===== config.mk =====
export PLATFORM = asap7
export DESIGN_NAME = inst_fetch_flat
export DESIGN_NICKNAME = d
export VERILOG_FILES = /design/src/rtl/fetch_pkg.sv /design/src/rtl/inst_fetch_if.sv /design/src/rtl/fetch_queue.sv /design/src/rtl/inst_fetch.sv /design/src/flat_wrapper.sv
export SDC_FILE = /design/constraint.sdc
export NUM_CORES = 1
export LEC_CHECK = 0
export CORE_MARGIN = 1
export CORE_UTILIZATION = 25
export CORNER = BC
export DETAILED_ROUTE_END_ITERATION = 7
export DONT_BUFFER_PORTS = 1
export PLACE_DENSITY = 0.54
export SLEW_MARGIN = 25
export SYNTH_ARGS = -nofsm -noshare
export SYNTH_HDL_FRONTEND = slang
export SYNTH_SLANG_ARGS = --single-unit

===== constraint.sdc =====
# times in ps, capacitances in fF
create_clock -name clk -period 200 [get_ports clk]
set_input_delay 10 -clock clk [delete_from_list [all_inputs] [get_ports clk]]
set_output_delay 10 -clock clk [all_outputs]
set_load 0.5 [all_outputs]

===== src/rtl/fetch_pkg.sv =====
// Shared types and constants for the instruction fetch unit: FSM encoding,
// PC step, default reset PC and the prefetch queue entry layout.
package fetch_pkg;

  typedef enum logic [1:0] {
    ST_IDLE   = 2'd0,
    ST_FETCH  = 2'd1,
    ST_HALTED = 2'd2
  } fetch_state_e;

  localparam logic [31:0] PC_STEP          = 32'd4;
  localparam logic [31:0] DEFAULT_RESET_PC = 32'h0000_0000;

  typedef struct packed {
    logic [31:0] pc;
    logic [31:0] inst;
  } fetch_entry_t;

endpackage


===== src/rtl/inst_fetch_if.sv =====
// Bus bundle between the fetch unit, the instruction ROM, execute (redirect/halt)
// and decode. Handshake: an entry transfers on a rising edge where out_valid and
// out_ready are both 1; out_valid never depends on out_ready.
interface inst_fetch_if;
  import fetch_pkg::*;

  logic         imem_ce;
  logic [31:0]  imem_addr;
  logic [31:0]  imem_data;
  logic         redirect_valid;
  logic [31:0]  redirect_pc;
  logic         halt;
  logic         out_valid;
  logic         out_ready;
  logic [31:0]  out_inst;
  logic [31:0]  out_pc;
  logic         fetch_halted;
  fetch_state_e dbg_state;

  modport master (
    output imem_ce, imem_addr, out_valid, out_inst, out_pc, fetch_halted, dbg_state,
    input  imem_data, redirect_valid, redirect_pc, halt, out_ready
  );

  modport slave (
    input  imem_ce, imem_addr, out_valid, out_inst, out_pc, fetch_halted, dbg_state,
    output imem_data, redirect_valid, redirect_pc, halt, out_ready
  );

endinterface


===== src/rtl/fetch_queue.sv =====
// Prefetch FIFO of {pc, inst} entries with synchronous flush. Head reads zero
// when empty; storage is not cleared, only the pointers and count.
module fetch_queue
  import fetch_pkg::*;
#(
  parameter int QDEPTH = 4,
  localparam int PW = $clog2(QDEPTH),
  localparam int CW = PW + 1
) (
  input  logic          clk,
  input  logic          rst_n,
  input  logic          i_flush,
  input  logic          i_push,
  input  fetch_entry_t  i_push_data,
  input  logic          i_pop,
  output logic [CW-1:0] o_count,
  output logic          o_valid,
  output fetch_entry_t  o_head
);

  fetch_entry_t  r_mem [QDEPTH];
  logic [PW-1:0] r_rd_ptr;
  logic [PW-1:0] r_wr_ptr;
  logic [CW-1:0] r_count;

  // Flush wins over any push/pop in the same cycle.
  always_ff @(posedge clk or negedge rst_n) begin
    if (!rst_n) begin
      r_rd_ptr <= '0;
      r_wr_ptr <= '0;
      r_count  <= '0;
    end else if (i_flush) begin
      r_rd_ptr <= '0;
      r_wr_ptr <= '0;
      r_count  <= '0;
    end else begin
      if (i_push) r_wr_ptr <= r_wr_ptr + 1'b1;
      if (i_pop)  r_rd_ptr <= r_rd_ptr + 1'b1;
      unique case ({i_push, i_pop})
        2'b10:   r_count <= r_count + 1'b1;
        2'b01:   r_count <= r_count - 1'b1;
        default: ;
      endcase
    end
  end

  always_ff @(posedge clk) begin
    if (i_push && !i_flush) r_mem[r_wr_ptr] <= i_push_data;
  end

  assign o_count = r_count;
  assign o_valid = (r_count != '0);
  assign o_head  = o_valid ? r_mem[r_rd_ptr] : '0;

endmodule


===== src/rtl/inst_fetch.sv =====
// Instruction fetch unit: PC, fetch FSM and ROM port; fetched words go through
// fetch_queue to decode. Optional FETCH_ALIGN_CHECK_EN adds misaligned-redirect trapping.
module inst_fetch
  import fetch_pkg::*;
#(
  parameter logic [31:0] RESET_PC = DEFAULT_RESET_PC,
  parameter int          QDEPTH   = 4
) (
  input  logic         clk,
  input  logic         rst_n,
  inst_fetch_if.master bus
`ifdef FETCH_ALIGN_CHECK_EN
  ,
  output logic         fetch_err
`endif
);

  localparam int            CW      = $clog2(QDEPTH) + 1;
  localparam logic [CW-1:0] DEPTH_C = CW'(QDEPTH);

  fetch_state_e  r_state;
  fetch_state_e  w_state_nxt;
  logic [31:0]   r_pc;
  logic [31:0]   w_redirect_target;
  logic          w_misaligned;
  logic          w_pop;
  logic          w_push;
  logic          w_push_ok;
  logic          w_q_valid;
  logic [CW-1:0] w_count;
  fetch_entry_t  w_head;
  fetch_entry_t  w_push_data;

`ifdef FETCH_ALIGN_CHECK_EN
  logic r_fetch_err;

  assign w_misaligned      = bus.redirect_valid && (bus.redirect_pc[1:0] != 2'b00);
  assign w_redirect_target = bus.redirect_pc;

  always_ff @(posedge clk or negedge rst_n) begin
    if (!rst_n)            r_fetch_err <= 1'b0;
    else if (w_misaligned) r_fetch_err <= 1'b1;
  end

  assign fetch_err = r_fetch_err;
`else
  assign w_misaligned      = 1'b0;
  assign w_redirect_target = bus.redirect_pc & ~32'h3;
`endif

  assign w_pop     = w_q_valid && bus.out_ready;
  assign w_push_ok = (w_count < DEPTH_C) || w_pop;
  assign w_push    = (r_state == ST_FETCH) && w_push_ok && !bus.redirect_valid && !bus.halt;

  always_ff @(posedge clk or negedge rst_n) begin
    if (!rst_n) r_state <= ST_IDLE;
    else        r_state <= w_state_nxt;
  end

  always_comb begin
    w_state_nxt = r_state;
    unique case (r_state)
      ST_IDLE:   w_state_nxt = ST_FETCH;
      ST_FETCH:  if (bus.halt) w_state_nxt = ST_HALTED;
      ST_HALTED: if (bus.redirect_valid && !bus.halt) w_state_nxt = ST_FETCH;
      default:   w_state_nxt = ST_IDLE;
    endcase
    // A misaligned target must never be fetched, so it parks the unit.
    if (w_misaligned) w_state_nxt = ST_HALTED;
  end

  always_ff @(posedge clk or negedge rst_n) begin
    if (!rst_n)                  r_pc <= RESET_PC;
    else if (bus.redirect_valid) r_pc <= w_redirect_target;
    else if (w_push)             r_pc <= r_pc + PC_STEP;
  end

  assign w_push_data = '{pc: r_pc, inst: bus.imem_data};

  fetch_queue #(.QDEPTH(QDEPTH)) u_queue (
    .clk         (clk),
    .rst_n       (rst_n),
    .i_flush     (bus.redirect_valid),
    .i_push      (w_push),
    .i_push_data (w_push_data),
    .i_pop       (w_pop),
    .o_count     (w_count),
    .o_valid     (w_q_valid),
    .o_head      (w_head)
  );

  assign bus.imem_ce      = w_push;
  assign bus.imem_addr    = r_pc;
  assign bus.out_valid    = w_q_valid;
  assign bus.out_inst     = w_head.inst;
  assign bus.out_pc       = w_head.pc;
  assign bus.fetch_halted = (r_state == ST_HALTED);
  assign bus.dbg_state    = r_state;

endmodule


===== src/flat_wrapper.sv =====
// flat-port wrapper written by rule: the top's interface ports become plain ports
module inst_fetch_flat import fetch_pkg::*;
#(
  parameter logic [31:0] RESET_PC = DEFAULT_RESET_PC,
  parameter int          QDEPTH   = 4
)
  (clk, rst_n, bus_imem_ce, bus_imem_addr, bus_out_valid, bus_out_inst, bus_out_pc, bus_fetch_halted, bus_dbg_state, bus_imem_data, bus_redirect_valid, bus_redirect_pc, bus_halt, bus_out_ready);
  inst_fetch_if bus_i ();
  input  logic clk;
  input  logic rst_n;
  output wire logic [$bits(bus_i.imem_ce)-1:0] bus_imem_ce;
  output wire logic [$bits(bus_i.imem_addr)-1:0] bus_imem_addr;
  output wire logic [$bits(bus_i.out_valid)-1:0] bus_out_valid;
  output wire logic [$bits(bus_i.out_inst)-1:0] bus_out_inst;
  output wire logic [$bits(bus_i.out_pc)-1:0] bus_out_pc;
  output wire logic [$bits(bus_i.fetch_halted)-1:0] bus_fetch_halted;
  output wire logic [$bits(bus_i.dbg_state)-1:0] bus_dbg_state;
  input wire logic [$bits(bus_i.imem_data)-1:0] bus_imem_data;
  input wire logic [$bits(bus_i.redirect_valid)-1:0] bus_redirect_valid;
  input wire logic [$bits(bus_i.redirect_pc)-1:0] bus_redirect_pc;
  input wire logic [$bits(bus_i.halt)-1:0] bus_halt;
  input wire logic [$bits(bus_i.out_ready)-1:0] bus_out_ready;
  assign bus_imem_ce = bus_i.imem_ce;
  assign bus_imem_addr = bus_i.imem_addr;
  assign bus_out_valid = bus_i.out_valid;
  assign bus_out_inst = bus_i.out_inst;
  assign bus_out_pc = bus_i.out_pc;
  assign bus_fetch_halted = bus_i.fetch_halted;
  assign bus_dbg_state = bus_i.dbg_state;
  assign bus_i.imem_data = bus_imem_data;
  assign bus_i.redirect_valid = bus_redirect_valid;
  assign bus_i.redirect_pc = bus_redirect_pc;
  assign bus_i.halt = bus_halt;
  assign bus_i.out_ready = bus_out_ready;
  inst_fetch #(.RESET_PC(RESET_PC), .QDEPTH(QDEPTH)) u_core (.clk(clk), .rst_n(rst_n), .bus(bus_i));
endmodule

# == After elaboration in Yosys (flattened, before gate mapping) ==
# Memory sizes are Yosys's and may differ from the RTL's.
# Index checks and enable logic that the tools add are counted.
# op_classes
add_sub_neg,5
n_lt_le_gt_ge,1
eq_ne,6
muxes,14
n_reduce_logical,15
# op_table
op,n
$mux 32,2
$mux 64,1
$add 32x3->32 const B,1
$mux 2,6
$logic_and 1x1->1,6
$pmux 2 s3,1
$pmux 3 s2,1
$reduce_bool 3->1,2
$add 2x1->2 const B,2
$eq 2x1->1 const B,2
$eq 2x2->1 const B,2
$reduce_bool 2->1,2
$add 3x1->3 const B,1
$lt 3x3->1 const B,1
$mux 3,1
$sub 3x1->3 const B,1
$logic_not 1->1,2
$logic_not 2->1,1
$mux 1,2
$ne 2x1->1 const B,1
$ne 2x2->1 const B,1
$reduce_and 2->1,1
$logic_or 1x1->1,1
# word_totals
regBits,41
ramBits,256
inputBits,69
out_inout_bits,101
elab_cells,47
mem_count,1
# memory_table
name,words,width,read_ports,rd_clocked_by_memory_dff,wr,line_no,source
u_core.u_queue.r_mem,4,64,1,0,1,fetch_queue.sv:21,fetch_entry_t r_mem [QDEPTH];

# == Logic depth before layout (Yosys ltp) ==
# Gate-level depths: netlist of run 1.
# depth
word_depth,9
ltp_mapped,10
depth_no_buf,7

# == By module ==
# Synthesis of run 1 repeated with hierarchy kept, for this count alone.
# hier_totals
hier_cells,1617
area_unflattened_um2,209.660
# modules_own_cells
module,instances,cells_each,area_each_um2,seq_area_each_um2
fetch_queue,1,1369,177.395,77.303
inst_fetch,1,248,32.266,12.131

# == Least setup slack after synthesis of run 1 ==
# Ideal clock, no wire load.
# synth_timing
kind,register -> register
start,reg u_core.u_queue.r_count[2] (netlist: u_core.u_queue.o_count[2])
end,mem u_core.u_queue.r_mem[1][12] (netlist bit)
setup_time_ps,15.0
arrival_time_ps,208.8
required_ps,185.0
setup_slack_ps,-23.9
path_stages_with_launch,11
path_buffers,3
period_less_slack_ps,223.9
cell_sequence,DFFASRHQNx1 -> OR2x2 -> AND3x1 -> BUFx6f -> NAND2x2 -> INVx4 -> AND3x1 -> BUFx6f -> BUFx6f -> AND2x2 -> AO21x2
# synth_between
elab_chain_len,9
elab_cells_between_ends,10
cone_classes,order compare: 1; mux: 2; reduce/logical: 7
# synth_rtl
element,line_no,source
start: declaration,fetch_queue.sv:24,logic [CW-1:0] r_count;
start signal: assignment,fetch_queue.sv:40,2'b10: r_count <= r_count + 1'b1;
start signal: assignment,fetch_queue.sv:41,2'b01: r_count <= r_count - 1'b1;
"parallel branches: the longest is 2 deep, another holds $lt 3x3->1",n/a,
$logic_or 1x1->1 *,inst_fetch.sv:52,assign w_push_ok = (w_count < DEPTH_C) || w_pop;
$logic_and 1x1->1 * (3 in series),inst_fetch.sv:53,assign w_push = (r_state == ST_FETCH) && w_push_ok && !bus.redirect_valid && !bus.halt;
net bus_imem_ce,flat_wrapper.sv:11,output wire logic [$bits(bus_i.imem_ce)-1:0] bus_imem_ce;
$logic_and 1x1->1 *,fetch_queue.sv:48,if (i_push && !i_flush) r_mem[r_wr_ptr] <= i_push_data;
$mux 1 *,fetch_queue.sv:48,
$mux 1 (implied by the code) *,fetch_queue.sv:48,
end: declaration,fetch_queue.sv:21,
# Mark *: on every way through the listed nets, which the timed path passes.

# == Worst setup path after layout of run 1 ==
# layout_timing
start,reg u_core.u_queue.r_count[2] (netlist: u_core.u_queue.o_count[2])
end,out bus_out_inst[15]
# layout_between
elab_chain_len,2
# layout_rtl
element,line_no,source
$reduce_bool 3->1,fetch_queue.sv:52,assign o_valid = (r_count != '0);
$mux 64,fetch_queue.sv:53,assign o_head = o_valid ? r_mem[r_rd_ptr] : '0;
end: declaration,flat_wrapper.sv:14,output wire logic [$bits(bus_i.out_inst)-1:0] bus_out_inst;
# No other way between the ends.

==> flow_metrics.py, run 1 <==
metrics = {
    "critical_path": {
        "cp_data_required_time_ps": 190,
        "reg2regPathDepth": 9,
        "arrival_ps": 249,
        "regToRegEndpoint": "u_core.u_queue.r_mem[1][29]",
        "crit_fanout": 63,
        "crit_path_end_kind": "output port",
        "crit_type": "reg -> out",
        "rr_startpoint": "u_core.u_queue.o_count[2]",
        "r2r_slack_ps": -23,
        "cp-start-kind": "flop",
    },
    "placement": {
        "postPlaceCellArea_sq_um": 220,
        "portBuffers": 0,
        "pre_cts_ws_ps": -11.3,
        "gp_congestion": 0.534,
        "dp_hpwl_um": 3430,
    },
    "floorplanning": {
        "io_pins": 170,
        "die_x_um": 30.6,
        "core_area_sq_um": 810,
        "fp.dieArea_sq_um": 938,
        "rows": 105,
        "start_util": 0.253,
        "die_height_um": 30.6,
    },
    "global_route": {
        "grt_pass1_vias": 14400,
        "grt_pass1_wl_um": 8480,
        "grt_max_degree": 64,
        "gr-total-overflow": 0,
        "gr-usage-all-layers": 0.0724,
    },
    "power": {
        "leakage_nw": 202,
        "intPower_mw": 6.63,
        "cellPowerDensity_nw_per_um2": 36000,
        "p_sw_mw": 3.12,
        "share_comb_of_total_power": 0.425,
        "power_frac_seq": 0.406,
        "p_sw_frac": 0.320,
        "clkPwrFrac": 0.169,
        "vdd_drop_max_mv": 9.41,
    },
    "routing": {
        "vias": 15800,
        "drc_errors": 0,
        "wl_um": 5770,
        "wl_m4_um": 519,
        "detail_route.wl_per_cell_um": 2.50,
        "routed-wl-m3_um": 2730,
        "drt_iter0_drc": 289,
        "m2_length_um": 2430,
        "antenna_left": 0,
        "topRoutingLayerUsed": "M5",
        "first_pass_iters": 4,
        "drt-vias-per-instance": 6.86,
    },
    "yosys": {
        "ys_seq_area_frac": 0.425,
        "synth_top_area_frac": 0.353,
        "synth_cell_types": 41,
        "synth.avg_cell_area_sq_um": 0.130,
        "synth_seq_cells": 287,
        "synthFlopType": "DFFHQNx1",
        "yosys_warnings": 1,
        "syn_area_sq_um": 205,
        "async_reset_ff_frac": 0.136,
        "yosysMostFrequentCell": "DFFHQNx1",
        "ys_top_cells_by_area": "DFFHQNx1 (35%), NAND2x1 (9.5%), OA21x2 (8.0%)",
        "synthTopCellsByCount": "DFFHQNx1 (248), NAND2x1 (223), INVx1 (163), OA21x2 (161), OA211x2 (127)",
        "synth_top_area_cell": "DFFHQNx1",
        "synth_cells": 1580,
    },
    "timing": {
        "rsz0062_at_grt": "true",
        "drv_slew": 0,
        "hold_violations": 0,
        "max_slew.worst_pin.slew_ps": 162,
        "timing.final.crit_share": 1.30,
        "slew_headroom": 0.495,
        "max_freq_ghz": 3.86,
        "setup_ws_ps": -59.3,
        "setup_viol": 289,
        "skew_ps": 8.10,
        "fin_crit_ps": 259,
    },
    "finish": {
        "num-fill-cells": 3679,
        "finalNetCount": 2107,
        "final_area_sq_um": 271,
        "final_layout_size_suffix_gt1_frac": 0.570,
        "area_growth_syn_to_layout_pct": 32.4,
        "post-route-util": 0.335,
        "antenna_cells": 0,
    },
    "outcome": {
        "status": "finished with violations",
        "violations": "setup timing",
    },
    "clock_network": {
        "numCtsBuffers": 17,
        "insertion_delay_ps": 69,
        "cts.path.max_buffers": 3,
        "root_buffer": "BUFx8",
        "htreeDepth": 1,
        "cts.sinks": 287,
        "path_clk_slew_ps": 14,
        "cts_tree": "built",
    },
    "hold_path": {
        "hold_depth": 6,
        "hold_end": "u_core.bus.imem_addr[17]",
        "min_from": "bus_redirect_pc[17]",
        "min_path_type": "in -> reg",
    },
    "job": {
        "max-cap-violations": 0,
    },
}
[cell usage in the layout (no fill, tap or decap), types with 5 or more instances in the layout]
master,synthesis,final
AND2x2,119,55
AND2x4,0,64
AND3x1,13,9
AND3x4,1,7
AO21x1,90,90
AO21x2,60,60
AOI21x1,31,31
BUFx12f,7,39
BUFx16f,0,16
BUFx2,97,350
BUFx3,17,80
BUFx4,0,5
BUFx4f,6,12
BUFx6f,11,47
DFFASRHQNx1,39,39
DFFHQNx1,248,248
INVx1,163,162
NAND2x1,223,189
NAND2x2,1,35
NOR2x1,73,16
NOR2x2,0,57
OA211x2,127,127
OA21x2,161,161
OAI21x1,6,6
OR2x2,7,6
OR3x1,17,14
OR3x2,1,5
OR4x1,9,8
OR5x1,13,13
TIEHIx1,1,39
XNOR2x2,15,15
[through the flow]
stage	hold WS (ps)	power (mW)	cells	TNS (ps)
2_1_floorplan	-6.90	7.15	1621	-4139
3_3_place_gp	-1.88	7.61	1867	-598
3_5_place_dp	-1.14	7.64	1867	-1013
4_1_cts	0.303	9.71	2292	-3851
5_1_grt	2.51	10.1	2311	-6829
6_report	5.17	9.76	2311	-4929
[layout make-up]
type / instances / area (sq um) / share of cell area
inverter: 164 / 7.28 / 0.0268
tie: 43 / 1.88 / 0.00694
clock buffer: 25 / 6.01 / 0.0222
timing repair buffer: 533 / 52.5 / 0.194
sequential: 287 / 87.1 / 0.321
tap: 263 / 7.67 / 0.0283
clock inverter: 4 / 0.612 / 0.00226
multi-input combinational: 992 / 108 / 0.399
[how the worst max path moves through the flow]
| stage | startpoint | endpoint | cells after the start |
|---|---|---|---|
| floorplan | u_core.u_queue.o_count[2] | u_core.u_queue.r_mem[1][12] | 10 |
| global placement | u_core.bus.imem_addr[11] | u_core.bus.imem_addr[31] | 5 |
| detailed placement | u_core.bus.imem_addr[11] | u_core.bus.imem_addr[19] | 6 |
| CTS | u_core.u_queue.r_rd_ptr[0] | bus_out_pc[8] | 5 |
| global route | u_core.u_queue.o_count[2] | bus_out_inst[20] | 4 |
| finish | u_core.u_queue.o_count[2] | bus_out_inst[15] | 4 |
[timing repair]
action / 4_1_cts / 5_1_grt
gates resized for setup: 152 / 93
setup buffers: 21 / 18
endpoints found under the hold margin: 236 / 1
hold buffers: 345 / 1
endpoints found under the setup margin: 274 / 321
gates cloned: 30 / 6
pin swaps: 35 / 20
[routing by layer]
| metal | global-route usage | up-vias |
|---|---|---|
| M4 | 0.0222 | 87 |
| M6 | 0 | 0 |
| M1 | - | 6059 |
| M7 | 0 | - |
| M5 | 0.00780 | 0 |
| M3 | 0.148 | 803 |
| M2 | 0.173 | 8893 |
[power groups by stage]
stage | sequential, mW | clock, mW | combinational (mW)
CTS | 3.96 | 1.67 | 4.08
floorplan | 4.01 | 0 | 3.14
finish | 3.96 | 1.65 | 4.15
global route | 4.00 | 1.73 | 4.35
detailed placement | 4.04 | 0 | 3.60
global placement | 4.03 | 0 | 3.58
[cells by family (layout without fill, tap and decap cells)]
logic type,count (synthesis),in the layout,share of synthesized area
other,2,43,0.000427
buffers and inverters,302,726,0.0973
AOI/OAI and AO/OA,492,492,0.255
xor gates and xnor gates,15,15,0.0117
and+or+nand+nor,482,485,0.211
DFF,287,287,0.425
[critical path: stages, from the launching register on]
cell and delay (ps):
DFFASRHQNx1 44, BUFx3 20, NAND3x2 13, BUFx12f 20, OA21x2 32
[flip-flops by register name, summed over array words and instances (netlist names)]
signal                   cells
u_core.u_queue.r_mem       248
u_core.bus.imem_addr        30
u_core.u_queue.o_count       3
u_core.bus.dbg_state         2
u_core.u_queue.r_rd_ptr      2
u_core.u_queue.r_wr_ptr      2
Note: power is estimated with default switching activity, not from simulation.
==> run 2, diff against run 1 <==
- CAP_MARGIN: default -> 20
- CORE_ASPECT_RATIO: default -> 2
==> run 2 against run 1 <==
Compared with the run above:
- the flow still finishes with violations (setup timing)
- register-to-register slack got worse by 3 ps
- utilization rose by 1.4 points
- non-clock buffer count grew 23
- sequential share of layout area shrank 1.4 points
- total power is 3.7% higher
- clock skew down 1.6 ps
- die area is 0.74% higher
- wire length increased by 3.7%
- count of clock-buffer cells in the layout shrank 2
- hold slack worse by 0.74 ps
- sequential power about the same
- critical path type unchanged
==> flow_metrics.py, run 2 (synthesis gave the netlist of run 1 again) <==
metrics = {
    "floorplanning": {
        "io_pins": 170,
        "start_util": 0.252,
        "core_area_sq_um": 812,
        "die_height_um": 42.5,
        "rows": 149,
        "fp.dieArea_sq_um": 944,
        "die_x_um": 22.2,
    },
    "finish": {
        "layout_commonest_cell": "BUFx2",
        "area_growth_syn_to_layout_pct": 38.4,
        "top_register": "u_core.u_queue.r_mem",
        "layout_common_cells": "BUFx2 (349), DFFHQNx1 (248), INVx1 (162)",
        "final_layout_size_suffix_gt1_frac": 0.598,
        "antenna_cells": 0,
        "num-fill-cells": 3600,
        "finalNetCount": 2127,
        "largest_reg_flops": 248,
        "post-route-util": 0.349,
    },
    "critical_path": {
        "max_stage_delay_ps": 52,
        "cp_data_required_time_ps": 190,
        "critPathSlowestCell": "DFFASRHQNx1",
        "arrival_ps": 234,
        "path_buf_inv": 2,
        "cp-start-kind": "flop",
        "path_cells": "BUFx6f > BUFx10 > NAND2x1 > OA211x2 > OA21x2",
        "crit_type": "reg -> out",
        "critPathTopFamily": "flip-flops",
        "crit_fanout": 25,
        "r2r_slack_ps": -26,
        "crit_path_end_kind": "output port",
    },
    "power": {
        "cellPowerDensity_nw_per_um2": 35700,
        "vdd_drop_max_mv": 11.9,
        "leakage_nw": 221,
    },
    "clock_network": {
        "htreeDepth": 1,
        "numCtsBuffers": 16,
        "path_clk_slew_ps": 16,
        "cts_tree": "built",
        "insertion_delay_ps": 70,
        "cts.path.max_buffers": 3,
        "root_buffer": "BUFx8",
        "cts.sinks": 287,
    },
    "routing": {
        "antenna_left": 0,
        "wl_um": 5990,
        "drt-vias-per-instance": 6.69,
        "detail_route.wl_per_cell_um": 2.53,
        "drc_errors": 0,
        "first_pass_iters": 4,
        "drt_iter0_drc": 275,
        "vias": 15800,
    },
    "placement": {
        "dp_hpwl_um": 3530,
        "pre_cts_ws_ps": -18.3,
        "portBuffers": 0,
        "gp_congestion": 0.529,
    },
    "timing": {
        "drv_slew": 0,
        "setup_ws_ps": -43.6,
        "setup_viol": 296,
        "holdWs_ps": 4.44,
        "rsz0062_at_grt": "true",
        "skew_ps": 6.52,
        "hold_violations": 0,
        "fin_tns_setup_ps": -5572,
        "timing.final.crit_share": 1.22,
        "fin_crit_ps": 244,
        "max_freq_ghz": 4.10,
        "max_slew.worst_pin.slew_ps": 148,
        "slew_headroom": 0.536,
    },
    "global_route": {
        "grt_pass1_vias": 14600,
        "gr-total-overflow": 0,
        "grt_max_degree": 64,
        "grt_pass1_wl_um": 8410,
        "gr-usage-all-layers": 0.0713,
    },
    "job": {
        "max-cap-violations": 0,
    },
    "hold_path": {
        "min_path_type": "in -> reg",
    },
    "outcome": {
        "status": "finished with violations",
        "violations": "setup timing",
    },
}
-- run 2: per-layer routing --
layer | vias to the layer above | track usage | wire length, um | share of wire
M7 | - | 0 | 0 | 0
M6 | 0 | 0 | 0 | 0
M5 | 0 | 0.0145 | 158 | 0.026
M4 | 114 | 0.0211 | 468 | 0.078
M3 | 736 | 0.169 | 3330 | 0.56
M2 | 8873 | 0.136 | 2030 | 0.34
M1 | 6095 | - | - | -
-- run 2: cell type report --
type                            instances  area [sq um]  area share
Inverter                              164          7.23      0.0255
Clock inverter                          5         0.481     0.00170
Tap cell                              298          8.69      0.0307
Clock buffer                           23          6.34      0.0224
Timing Repair Buffer                  556          59.7       0.211
Multi-Input combinational cell        990           112       0.395
Sequential cell                       287          87.1       0.307
Tie cell                               43          1.88     0.00664
-- run 2: worst min-delay path: stages --
cell and delay [ps]:
BUFx2 11, BUFx2 13, AND2x2 13, BUFx2 12, AO21x1 12, BUFx2 13
-- run 2: final timing paths --
| check | start | to | cells after the start |
|---|---|---|---|
| worst max-delay path | u_core.u_queue.r_rd_ptr[0] | bus_out_pc[14] | 5 |
| worst min-delay path | bus_redirect_pc[6] | u_core.bus.imem_addr[6] | 6 |
| worst max register to register | u_core.u_queue.o_count[2] | u_core.u_queue.r_mem[1][41] | 10 |
| worst min register to register | u_core.u_queue.r_mem[0][35] | u_core.u_queue.r_mem[0][35] | 1 |
| max in group asynchronous | rst_n | u_core.bus.imem_addr[8] | 5 |
| min in group asynchronous | rst_n | u_core.bus.imem_addr[25] | 5 |
-- run 2: power by group --
part | switching, mW | internal (mW)
logic | 1.85 | 2.53
registers | 0.558 | 3.43
clock network | 0.825 | 0.910
-- run 2: timing repair --
action,in CTS,in global routing
pin swaps,31,52
resized for setup,180,181
endpoints found under the setup margin,242,320
gates cloned,25,22
endpoints found under the hold margin,236,1
setup buffers,27,23
hold buffers,345,1
-- run 2: per-stage QoR --
step | cell area, sq um | instances | total power [mW]
after floorplan | 212 | 1621 | 7.15
after global placement | 221 | 1898 | 7.62
after detailed placement | 221 | 1898 | 7.66
after CTS | 268 | 2323 | 9.86
after global routing | 283 | 2366 | 10.5
final | 283 | 2366 | 10.1
==> run 3, diff against run 2 <==
- PLACE_DENSITY: 0.54 -> default
==> run 3 against run 2 <==
Compared with the run above:
- the flow still finishes with violations (setup timing)
- sequential cell count unchanged
- sequential share of layout area increased by 1.2 points
- global-route usage decreased by 0.27 points
- critical path type unchanged
- critical endpoint is now bus_out_inst[6]
==> flow_metrics.py, run 3 (synthesis gave the netlist of run 1 again) <==
metrics = {
    "job": {
        "max-cap-violations": 0,
    },
    "clock_network": {
        "path_clk_slew_ps": 21,
        "cts.sinks": 287,
        "cts.path.max_buffers": 3,
        "insertion_delay_ps": 68,
        "numCtsBuffers": 16,
        "cts_tree": "built",
        "root_buffer": "BUFx8",
        "htreeDepth": 1,
    },
    "floorplanning": {
        "die_height_um": 42.5,
        "core_area_sq_um": 812,
        "io_pins": 170,
        "fp.dieArea_sq_um": 944,
        "rows": 149,
        "die_x_um": 22.2,
        "start_util": 0.252,
    },
    "power": {
        "vdd_drop_max_mv": 11.6,
        "power.total_mw": 9.94,
        "intPower_mw": 6.71,
        "clkPwrFrac": 0.166,
        "share_comb_of_total_power": 0.434,
        "p_sw_frac": 0.325,
        "leakage_nw": 201,
        "cellPowerDensity_nw_per_um2": 36400,
        "p_sw_mw": 3.23,
        "power_frac_seq": 0.400,
    },
    "timing": {
        "fin_crit_ps": 240,
        "hold_violations": 0,
        "timing.final.crit_share": 1.20,
        "rsz0062_at_grt": "true",
        "slew_headroom": 0.538,
        "fin_tns_setup_ps": -4310,
        "skew_ps": 6.53,
        "max_freq_ghz": 4.17,
        "max_slew.worst_pin.slew_ps": 148,
        "setup_ws_ps": -39.9,
        "drv_slew": 0,
        "setup_viol": 289,
    },
    "routing": {
        "drt-vias-per-instance": 6.66,
        "antenna_left": 0,
        "m2_length_um": 1880,
        "first_pass_iters": 4,
        "drt_iter0_drc": 328,
        "drc_errors": 0,
        "detail_route.wl_per_cell_um": 2.45,
        "wl_um": 5740,
        "wl_m4_um": 433,
        "routed-wl-m3_um": 3280,
        "vias": 15600,
    },
    "finish": {
        "top_register": "u_core.u_queue.r_mem",
        "largest_reg_flops": 248,
        "finalNetCount": 2103,
        "final_layout_size_suffix_gt1_frac": 0.571,
        "regArea_sq_um": 87.1,
        "layout_commonest_cell": "BUFx2",
        "antenna_cells": 0,
        "final_area_sq_um": 273,
        "num-fill-cells": 3547,
        "multi_input_area_sq_um": 108,
        "post-route-util": 0.336,
        "area_growth_syn_to_layout_pct": 33.3,
        "layout_common_cells": "BUFx2 (346), DFFHQNx1 (248), NAND2x1 (183)",
    },
    "outcome": {
        "status": "finished with violations",
        "violations": "setup timing",
    },
    "critical_path": {
        "cp-start-kind": "flop",
        "cp_data_required_time_ps": 190,
        "startpoint": "u_core.u_queue.r_rd_ptr[0]",
        "reg2regPathDepth": 5,
        "crit_fanout": 7,
        "crit_type": "reg -> out",
        "crit_path_end_kind": "output port",
        "arrival_ps": 230,
        "rr_startpoint": "u_core.bus.imem_addr[11]",
    },
    "global_route": {
        "gr-usage-all-layers": 0.0686,
        "grt_pass1_wl_um": 8240,
        "m4_usage": 0.0164,
        "grtUsagem3": 0.166,
        "gr-usage-m2": 0.130,
        "gr-total-overflow": 0,
        "busiest_layer": "M3",
        "grt_pass1_vias": 15000,
        "grt_max_degree": 40,
    },
    "hold_path": {
        "min_path_type": "in -> reg",
        "min_from": "bus_imem_data[24]",
        "hold_depth": 6,
    },
    "placement": {
        "gp_congestion": 0.546,
        "portBuffers": 0,
        "postPlaceCellArea_sq_um": 221,
        "dp_hpwl_um": 3530,
    },
}
==> run 3: through the flow <==
stage | worst slack (ps) | hold slack [ps] | instances
detailed placement | -17.4 | -5.84 | 1903
global placement | -17.3 | -5.85 | 1903
CTS | -40.9 | 0.346 | 2311
floorplan | -22.8 | -6.90 | 1621
global route | -51.7 | 1.95 | 2342
finish | -39.9 | 3.66 | 2342
==> run 3: cell type report <==
| cell class | instances | area share |
|---|---|---|
| Multi-Input combinational cell | 992 | 0.396 |
| Sequential cell | 287 | 0.319 |
| Timing Repair Buffer | 530 | 0.194 |
| Tap cell | 298 | 0.0318 |
| Inverter | 164 | 0.0265 |
| Clock buffer | 19 | 0.0197 |
| Tie cell | 43 | 0.00689 |
| Clock inverter | 9 | 0.00593 |
==> run 3: power by group through the flow <==
| stage | sequential (mW) | combinational (mW) | clock [mW] |
|---|---|---|---|
| after floorplan | 4.01 | 3.14 | 0 |
| after global placement | 4.03 | 3.57 | 0 |
| after detailed placement | 4.04 | 3.61 | 0 |
| after CTS | 3.96 | 4.11 | 1.67 |
| after global routing | 4.01 | 4.53 | 1.73 |
| final | 3.97 | 4.32 | 1.65 |
==> run 3: worst max-delay path, stage by stage (launching register included) <==
cell         delay (ps)
DFFASRHQNx1          51
BUFx10               23
BUFx12f              21
NAND2x2               5
OA211x2              28
OA21x2               18
==> run 3: path summary, 6_finish.rpt <==
check	to	slack (ps)
max in group asynchronous	u_core.bus.imem_addr[6]	148
setup / recovery	bus_out_inst[6]	-40
hold reg to reg	u_core.u_queue.r_mem[0][40]	36
setup reg to reg	u_core.bus.imem_addr[30]	-22
min in group asynchronous	u_core.bus.imem_addr[27]	10
hold / removal	u_core.u_queue.r_mem[0][24]	4
==> run 3: timing repair <==
action                                 in CTS  in global routing
hold buffers                              345                  0
pin swaps                                  20                 34
setup endpoints to repair                 281                318
cloned                                     20                 14
setup buffers                              15                 18
resized for setup                         118                124
endpoints found under the hold margin     236                  0
==> run 3: metal layers <==
metal	up-vias	share of wire
M6	0	0
M5	0	0.025
M7	-	0
M2	8665	0.33
M3	758	0.57
M4	116	0.075
M1	6052	-
